File: src/rtl/sat_sweep_scheduler_pkg.sv
// Shared types and constants for the CNF sweep scheduler and its result table.
// Holds the FSM encoding, the formula/assignment counts and the status colours.
package sat_sweep_scheduler_pkg;

  typedef enum logic [1:0] {
    IDLE = 2'd0,
    EVAL = 2'd1,
    DONE = 2'd2
  } state_t;

  localparam int NUM_FORMULAS = 4;
  localparam int NUM_ASSIGN   = 8;

  localparam logic [2:0] RGB_OFF   = 3'b000;
  localparam logic [2:0] RGB_BLUE  = 3'b001;
  localparam logic [2:0] RGB_GREEN = 3'b010;
  localparam logic [2:0] RGB_RED   = 3'b100;

  // Status colour: blue while sweeping, then green/red for a finished entry.
  function automatic logic [2:0] rgb_status(input logic busy, input logic valid, input logic sat);
    if (busy)
      return RGB_BLUE;
    else if (valid)
      return sat ? RGB_GREEN : RGB_RED;
    else
      return RGB_OFF;
  endfunction

endpackage

File: src/rtl/sat_sweep_scheduler_result_table.sv
// Per-formula result register file: solution count, first solution, found and valid flags.
// Entries are cleared individually or all at once; reads are combinational.
module sat_result_table
  import sat_sweep_scheduler_pkg::*;
(
  input  logic       clk,
  input  logic       reset,
  input  logic       clr_all,
  input  logic       clr_en,
  input  logic [1:0] clr_idx,
  input  logic       upd_en,
  input  logic [1:0] upd_idx,
  input  logic       upd_hit,
  input  logic [2:0] upd_assign,
  input  logic       set_valid,
  input  logic [1:0] rd_sel,
  output logic [3:0] rd_count,
  output logic [2:0] rd_first,
  output logic       rd_valid
);

  logic [3:0] count_reg [NUM_FORMULAS];
  logic [2:0] first_reg [NUM_FORMULAS];
  logic       found_reg [NUM_FORMULAS];
  logic       valid_reg [NUM_FORMULAS];

  genvar gi;
  generate
    for (gi = 0; gi < NUM_FORMULAS; gi++) begin : g_entry
      always_ff @(posedge clk or negedge reset) begin
        if (!reset) begin
          count_reg[gi] <= '0;
          first_reg[gi] <= '0;
          found_reg[gi] <= 1'b0;
          valid_reg[gi] <= 1'b0;
        end else if (clr_all || (clr_en && clr_idx == 2'(gi))) begin
          count_reg[gi] <= '0;
          first_reg[gi] <= '0;
          found_reg[gi] <= 1'b0;
          valid_reg[gi] <= 1'b0;
        end else if (upd_en && upd_idx == 2'(gi)) begin
          if (upd_hit) begin
            count_reg[gi] <= count_reg[gi] + 4'd1;
            // Assignments are swept in ascending order, so the first hit is the lowest.
            if (!found_reg[gi]) begin
              first_reg[gi] <= upd_assign;
              found_reg[gi] <= 1'b1;
            end
          end
          if (set_valid)
            valid_reg[gi] <= 1'b1;
        end
      end
    end
  endgenerate

  assign rd_count = count_reg[rd_sel];
  assign rd_first = first_reg[rd_sel];
  assign rd_valid = valid_reg[rd_sel];

endmodule

File: src/rtl/sat_sweep_scheduler.sv
// Sweeps all eight A/B/C assignments through the shared CNF evaluator for one or all
// formulas, recording per-formula results and driving the RGB/LED status.
module sat_sweep_scheduler
  import sat_sweep_scheduler_pkg::*;
#(
  parameter int STEP_CYCLES = 1,
  parameter int STEP_W      = 25
) (
  input  logic       clk,
  input  logic       reset,
  input  logic       start,
  input  logic       all_mode,
  input  logic       abort,
  input  logic [1:0] sel_in,
  input  logic       cnf_in,
  output logic [1:0] cnf_sel,
  output logic [2:0] asgn,
  output logic       busy,
  output logic       done,
  input  logic [1:0] rd_sel,
  output logic [3:0] rd_count,
  output logic [2:0] rd_first,
  output logic       rd_sat,
  output logic       rd_valid,
  output logic [2:0] RGB,
  output logic [2:0] LED
);

  localparam logic [STEP_W-1:0] HOLD_LAST   = STEP_W'(STEP_CYCLES - 1);
  localparam logic [2:0]        ASSIGN_LAST = 3'(NUM_ASSIGN - 1);
  localparam logic [1:0]        SEL_LAST    = 2'(NUM_FORMULAS - 1);

  state_t            state_reg;
  logic [STEP_W-1:0] hold_cnt_reg;
  logic              all_mode_reg;

  logic launch;
  logic sample;
  logic last_assign;

  // abort gates the table strobes so an aborted entry never picks up a sample.
  assign launch      = (state_reg == IDLE) && start && !abort;
  assign sample      = (state_reg == EVAL) && (hold_cnt_reg == HOLD_LAST) && !abort;
  assign last_assign = (asgn == ASSIGN_LAST);

  always_ff @(posedge clk or negedge reset) begin
    if (!reset) begin
      state_reg    <= IDLE;
      hold_cnt_reg <= '0;
      all_mode_reg <= 1'b0;
      cnf_sel      <= '0;
      asgn         <= '0;
      busy         <= 1'b0;
      done         <= 1'b0;
    end else if (abort) begin
      state_reg    <= IDLE;
      hold_cnt_reg <= '0;
      busy         <= 1'b0;
      done         <= 1'b0;
    end else begin
      case (state_reg)
        IDLE: begin
          done <= 1'b0;
          if (start) begin
            state_reg    <= EVAL;
            cnf_sel      <= all_mode ? 2'd0 : sel_in;
            all_mode_reg <= all_mode;
            asgn         <= '0;
            hold_cnt_reg <= '0;
            busy         <= 1'b1;
          end
        end
        EVAL: begin
          if (hold_cnt_reg == HOLD_LAST) begin
            hold_cnt_reg <= '0;
            if (!last_assign) begin
              asgn <= asgn + 3'd1;
            end else if (all_mode_reg && cnf_sel != SEL_LAST) begin
              cnf_sel <= cnf_sel + 2'd1;
              asgn    <= '0;
            end else begin
              state_reg <= DONE;
              busy      <= 1'b0;
              done      <= 1'b1;
            end
          end else begin
            hold_cnt_reg <= hold_cnt_reg + STEP_W'(1);
          end
        end
        DONE: begin
          done      <= 1'b0;
          state_reg <= IDLE;
        end
        default: begin
          state_reg <= IDLE;
          busy      <= 1'b0;
          done      <= 1'b0;
        end
      endcase
    end
  end

  sat_result_table u_table (
    .clk        (clk),
    .reset      (reset),
    .clr_all    (launch && all_mode),
    .clr_en     (launch),
    .clr_idx    (sel_in),
    .upd_en     (sample),
    .upd_idx    (cnf_sel),
    .upd_hit    (cnf_in),
    .upd_assign (asgn),
    .set_valid  (last_assign),
    .rd_sel     (rd_sel),
    .rd_count   (rd_count),
    .rd_first   (rd_first),
    .rd_valid   (rd_valid)
  );

  assign rd_sat = (rd_count != 4'd0);
  assign RGB    = rgb_status(busy, rd_valid, rd_sat);
  assign LED    = busy ? asgn : rd_first;

endmodule

File: config.mk
export PLATFORM = ihp-sg13g2
export DESIGN_NAME = sat_sweep_scheduler
export DESIGN_NICKNAME = d
export VERILOG_FILES = /design/src/rtl/sat_sweep_scheduler_pkg.sv /design/src/rtl/sat_sweep_scheduler_result_table.sv /design/src/rtl/sat_sweep_scheduler.sv
export SDC_FILE = /design/constraint.sdc
export NUM_CORES = 1
export LEC_CHECK = 0
export BUFFER_PORTS_ARGS = -buffer_cell sg13g2_buf_2
export CAP_MARGIN = 20
export CORE_MARGIN = 20
export CORE_UTILIZATION = 30
export CTS_CLUSTER_SIZE = 7
export DETAILED_ROUTE_END_ITERATION = 10
export PLACE_DENSITY_LB_ADDON = 0.12
export SLEW_MARGIN = 20
export SYNTH_ARGS = -nofsm -noshare
export SYNTH_HDL_FRONTEND = slang
export SYNTH_SLANG_ARGS = --single-unit
export TNS_END_PERCENT = 100
File: constraint.sdc
create_clock -name clk -period 4.24 [get_ports clk]
set_clock_uncertainty 0.05 [all_clocks]
set_input_delay 0.636 -clock clk [delete_from_list [all_inputs] [get_ports clk]]
set_output_delay 0.636 -clock clk [all_outputs]
set_load 0.01 [all_outputs]
==> flow_summary.json, run 1 <==
{
  "area_delta_synth_final_pct": 10.7,
  "finalSetupViolCount": 0,
  "synth_nets": 462,
  "taps": 0,
  "vias": 3295,
  "synth.avg_cell_area_um2": 17.0,
  "syn-cell-area_um2": 7690,
  "ir_drop_v": 0.00188,
  "drt_iter0_drc": 145,
  "p_sw_frac": 0.186,
  "p_seq_frac": 0.502,
  "tns_ns": 0,
  "cts_hold_buffers": 0,
  "crit_top_cell": "buf_2",
  "clk_pin_slew_ns": 0.03,
  "io_buffers": 31,
  "yosys_warnings": 1,
  "ys_seq_elements": 71,
  "path_class": "input pin to primary output",
  "rr_startpoint": "hold_cnt_reg[0]",
  "synth_top_area_frac": 0.453,
  "combPwrFrac": 0.089,
  "p_leak_nw": 1060,
  "syn-instance-count": 452,
  "status": "finished with violations",
  "cts-buffers-inserted": 17,
  "antenna_cells": 0,
  "synthTopCellsByCount": "dfrbpq_1 (71), nor2_1 (56), inv_1 (26), nand2_1 (26)",
  "dpl.hpwl_mm": 11.8,
  "antenna_found_initial": 0,
  "hold_viol_final": 0,
  "synth_largest_area_cell": "dfrbpq_1",
  "cts_tree": "done",
  "synth.area.top_cells": "dfrbpq_1 (45%), mux2_1 (5.4%), nor2_1 (5.3%)",
  "worstPathArrival_ns": 1.50,
  "p_int_w": 0.00161,
  "end_kind": "primary output",
  "powerDensity_nw_per_um2": 232,
  "drv_fanout": 1,
  "synthMostInstantiatedCell": "dfrbpq_1",
  "io_pins": 32,
  "die_y_um": 200,
  "rsz0062_at_grt": "false",
  "clockPowerShare": 0.409,
  "cp_slowest_stage_delay_ns": 0.29,
  "critPathLaunchType": "input pin",
  "crit_path_max_fanout": 8,
  "clk_latency_ns": 0.29,
  "min_path_type": "flip-flop to flip-flop",
  "violations": "max-fanout violations",
  "post-cts-setup-buffers": 0,
  "die-area_um2": 40000,
  "clk_path_buf_depth": 2,
  "largest_register_ff_count": 25,
  "die_w_um": 200,
  "slew_viol_final": 0,
  "rows": 41,
  "htreeDepth": 4,
  "ys.flop_type": "dfrbpq_1",
  "fin_crit_sh": 0.515,
  "cts_sinks": 71,
  "relSlewSlack": 0.754,
  "cp_top_family": "simple AND/OR/NAND/NOR gates",
  "p_sw_w": 0.000367,
  "required_ns": 3.55,
  "post-route-drc-count": 0,
  "grt_pass1_wl_mm": 24.0,
  "routed_via_density": 6.58,
  "seq_area_frac_synth": 0.453,
  "worstMarginPinSlew_ns": 0.616,
  "cp_slowest_cell": "mux4_1",
  "grt_pass1_vias": 3637,
  "coreArea_um2": 24800,
  "cp_num_buf_inv": 2,
  "cap_violations": 0,
  "dr.pass1.iters": 4,
  "overflow": 0,
  "drtAntennaViolNets": 0,
  "drive_above_1_share": 0.136,
  "start_util": 0.310,
  "hold_path.startpoint": "u_table.valid_reg[1]",
  "cts_resized": 0,
  "path_cells": "buf_2, mux4_1, or4_1, nor2b_1, buf_2",
  "timing.final.crit_period_ns": 2.18,
  "nets": 504,
  "grt_max_degree": 17,
  "fmax_mhz": 458,
  "crit_start": "rd_sel[0]",
  "whs_ns": 0.235,
  "place_congestion": 0.457,
  "grt_usage": 0.0528,
  "routed_wl_mm": 15.1,
  "ctsRootBufferMaster": "buf_8",
  "drt-wirelength-per-cell_um": 30.1,
  "finish.utilization": 0.343,
  "synth.distinct_cells": 37
}
metrics by stage:
stage | setup WS [ns] | std cells | area (um2) | total power (W)
floorplan | 2.00 | 452 | 7690 | 0.00111
global placement | 2.05 | 475 | 7710 | 0.00118
detailed placement | 2.01 | 475 | 7710 | 0.00118
CTS | 2.04 | 501 | 8510 | 0.00200
global route | 1.98 | 501 | 8510 | 0.00205
finish | 2.06 | 501 | 8510 | 0.00198
cells in the final DEF (no fill, tap or decap), types with 9 or more instances in the layout:
cell / synthesis / layout
dfrbpq_1: 71 / 71
nor2_1: 56 / 56
inv_1: 26 / 35
buf_2: 9 / 31
buf_1: 14 / 28
nand2_1: 26 / 26
mux2_1: 23 / 23
nand4_1: 23 / 23
o21ai_1: 22 / 22
and2_1: 21 / 21
nand3_1: 20 / 20
a21oi_1: 17 / 17
buf_16: 0 / 16
nor2b_1: 15 / 15
xor2_1: 14 / 14
nor4_1: 10 / 10
nor4_2: 9 / 9
worst reg2reg max path, stage delays in order (launching register included):
cell and delay [ns]:
dfrbpq_1 0.26, nor4_2 0.16, nand4_1 0.54, nor3_2 0.26
buf_1 0.20, buf_1 0.16, nand4_1 0.16, mux2_1 0.17
cell families after synthesis:
family | count (synthesis) | synth area share
buffers and inverters | 63 | 0.0796
AND/OR/NAND/NOR | 219 | 0.276
XOR/XNOR | 17 | 0.0321
flip-flops | 71 | 0.453
AO/OA/AOI/OAI | 51 | 0.0658
multiplexers | 31 | 0.0940
path summary, 6_finish.rpt:
check	cells past startpoint	slack [ns]	end
worst max-delay path	5	2.06	RGB[1]
worst min-delay path	2	0.23	u_table.valid_reg[1]
worst max register to register	7	2.17	u_table.count_reg[6]
worst min register to register	2	0.23	u_table.valid_reg[1]
max in group asynchronous	5	2.50	u_table.count_reg[8]
min in group asynchronous	1	0.53	u_table.first_reg[5]
power groups by stage:
| stage | Clock, W | Combinational, W | Sequential, W |
|---|---|---|---|
| 5_1_grt | 0.000854 | 0.000197 | 0.000995 |
| 3_5_place_dp | 0 | 0.000179 | 0.00100 |
| 2_1_floorplan | 0 | 0.000122 | 0.000990 |
| 4_1_cts | 0.000823 | 0.000180 | 0.000991 |
| 3_3_place_gp | 0 | 0.000179 | 0.00100 |
| 6_report | 0.000809 | 0.000175 | 0.000991 |
final cells by class:
| type | instances | area [um2] |
|---|---|---|
| clock buffers | 17 | 749 |
| fillers | 1614 | 16300 |
| multi-input cells | 318 | 3600 |
| repair buffers | 59 | 484 |
| clock inverters | 9 | 49.0 |
| inverters | 27 | 149 |
| flip-flops and latches | 71 | 3480 |
per-layer routing:
| metal | global-route usage | routed length [um] |
|---|---|---|
| Metal3 | 0.0932 | 7300 |
| Metal5 | 0 | 0 |
| Metal2 | 0.120 | 7610 |
| Metal4 | 0.00101 | 165 |
Note: power is estimated with default switching activity, not from simulation.
==> run 2: changes to the inputs <==
Clock period 4.24 ns to 1.8 ns, I/O delays scaled along.
==> flow_summary.json, run 2 (same netlist as run 1, synthesis figures left out) <==
{
  "cp_top_family": "simple AND/OR/NAND/NOR gates",
  "worstMarginPinSlew_ns": 0.423,
  "io_pins": 32,
  "rsz0062_at_grt": "false",
  "ir_drop_v": 0.0104,
  "finalSetupViolCount": 0,
  "rows": 41,
  "end_kind": "flip-flop",
  "grt_pass1_wl_mm": 24.5,
  "clk_latency_ns": 0.29,
  "final_cell_mix": "dfrbpq_1 (71), nor2_1 (56), buf_1 (40)",
  "nets": 523,
  "taps": 0,
  "multi_input_area_um2": 3600,
  "drt-wirelength-per-cell_um": 30.2,
  "overflow": 0,
  "violations": "max-fanout violations",
  "fmax_mhz": 604,
  "slew_viol_final": 0,
  "antenna_found_initial": 0,
  "place_congestion": 0.457,
  "status": "finished with violations",
  "crit_path_max_fanout": 7,
  "drt_iter0_drc": 105,
  "fillers": 1625,
  "antenna_cells": 0,
  "clk_path_buf_depth": 2,
  "grt_usage": 0.0548,
  "tns_ns": 0,
  "drive_above_1_share": 0.144,
  "drv_fanout": 1,
  "largest_register_ff_count": 25,
  "worstPathArrival_ns": 1.77,
  "routed_via_density": 6.45,
  "ctsRootBufferMaster": "buf_8",
  "routed_wl_mm": 15.7,
  "min_path_type": "input pin to flip-flop",
  "metal2_usage": 0.125,
  "cp_slowest_cell": "nor4_2",
  "busiest_layer": "Metal2",
  "p_leak_nw": 1040,
  "drtAntennaViolNets": 0,
  "cap_violations": 0,
  "clk_pin_slew_ns": 0.03,
  "cts_sinks": 71,
  "path_cells": "buf_1, nand4_1, nor4_2, buf_1, nand4_1, xor2_1, nor2_1",
  "powerDensity_nw_per_um2": 538,
  "layout_commonest_cell": "dfrbpq_1",
  "die_w_um": 200,
  "path_class": "flip-flop to flip-flop",
  "fin_crit_sh": 0.920,
  "cts_hold_buffers": 0,
  "required_ns": 1.91,
  "io_buffers": 31,
  "use_metal3": 0.0966,
  "dpl.hpwl_mm": 12.2,
  "timing.final.crit_period_ns": 1.66,
  "dr.pass1.iters": 4,
  "finalNonFillerCells": 520,
  "relSlewSlack": 0.831,
  "grt_pass1_vias": 3653,
  "place_inst": 494,
  "die-area_um2": 40000,
  "hold_viol_final": 0,
  "cts-buffers-inserted": 17,
  "critPathLaunchType": "flip-flop",
  "post-cts-setup-buffers": 0,
  "cp_num_buf_inv": 2,
  "coreArea_um2": 24800,
  "htreeDepth": 4,
  "cp_slowest_stage_delay_ns": 0.37,
  "grt_max_degree": 17,
  "start_util": 0.310,
  "finish.utilization": 0.350,
  "vias": 3352,
  "die_y_um": 200,
  "post-route-drc-count": 0,
  "grtUsagemetal4": 0,
  "area_delta_synth_final_pct": 13.0,
  "cts_resized": 0,
  "seq_area_um2": 3480,
  "cts_tree": "done"
}
==> run 2: cell count changes in the layout (fill, tap and decap cells not counted) <==
cell and change:
buf_2 +4, buf_4 +2, buf_1 +12, buf_8 +1
==> run 2: report_power, final <==
group          switching (W)  internal [W]
combinational       0.000244      0.000176
sequential         0.0000660       0.00227
clock               0.000564       0.00134
total               0.000875       0.00379
==> run 2: final cells by class <==
cell class,instances,area share
multi-input cells,318,0.414
clock inverters,9,0.00564
flip-flops and latches,71,0.401
inverters,27,0.0171
clock buffers,17,0.0863
repair buffers,78,0.0761
==> run 2: metal layers <==
layer | wire length, um | up-vias
Metal3 | 7700 | 44
Metal2 | 7800 | 1543
Metal4 | 204 | 4
Metal5 | 7 | -
Metal1 | - | 1761
==> run 2: worst paths after layout <==
| check | start | to | slack (ns) | cells past startpoint |
|---|---|---|---|---|
| min in group asynchronous | reset | u_table.valid_reg[3] | 0.19 | 1 |
| min | abort | hold_cnt_reg[24] | 0.11 | 2 |
| max | hold_cnt_reg[3] | hold_cnt_reg[16] | 0.14 | 7 |
| max in group asynchronous | reset | hold_cnt_reg[20] | 1.02 | 3 |
| max reg2reg | hold_cnt_reg[3] | hold_cnt_reg[16] | 0.14 | 7 |
| min reg2reg | u_table.valid_reg[2] | u_table.valid_reg[2] | 0.24 | 2 |
==> run 2: stage by stage <==
step,hold WS (ns),total power [W],worst slack [ns],instance area (um2)
floorplan,0.211,0.00262,0.292,7690
global route,0.0765,0.00483,0.00950,8680
detailed placement,0.226,0.00279,0.194,7880
CTS,0.0797,0.00471,0.178,8680
global placement,0.229,0.00279,0.169,7880
finish,0.105,0.00467,0.145,8680
==> run 2: worst reg2reg max path, stage delays in order (launching register included) <==
cell and delay [ns]:
dfrbpq_1 0.19, buf_1 0.14, nand4_1 0.20, nor4_2 0.37, buf_1 0.22, nand4_1 0.16, xor2_1 0.13, nor2_1 0.06
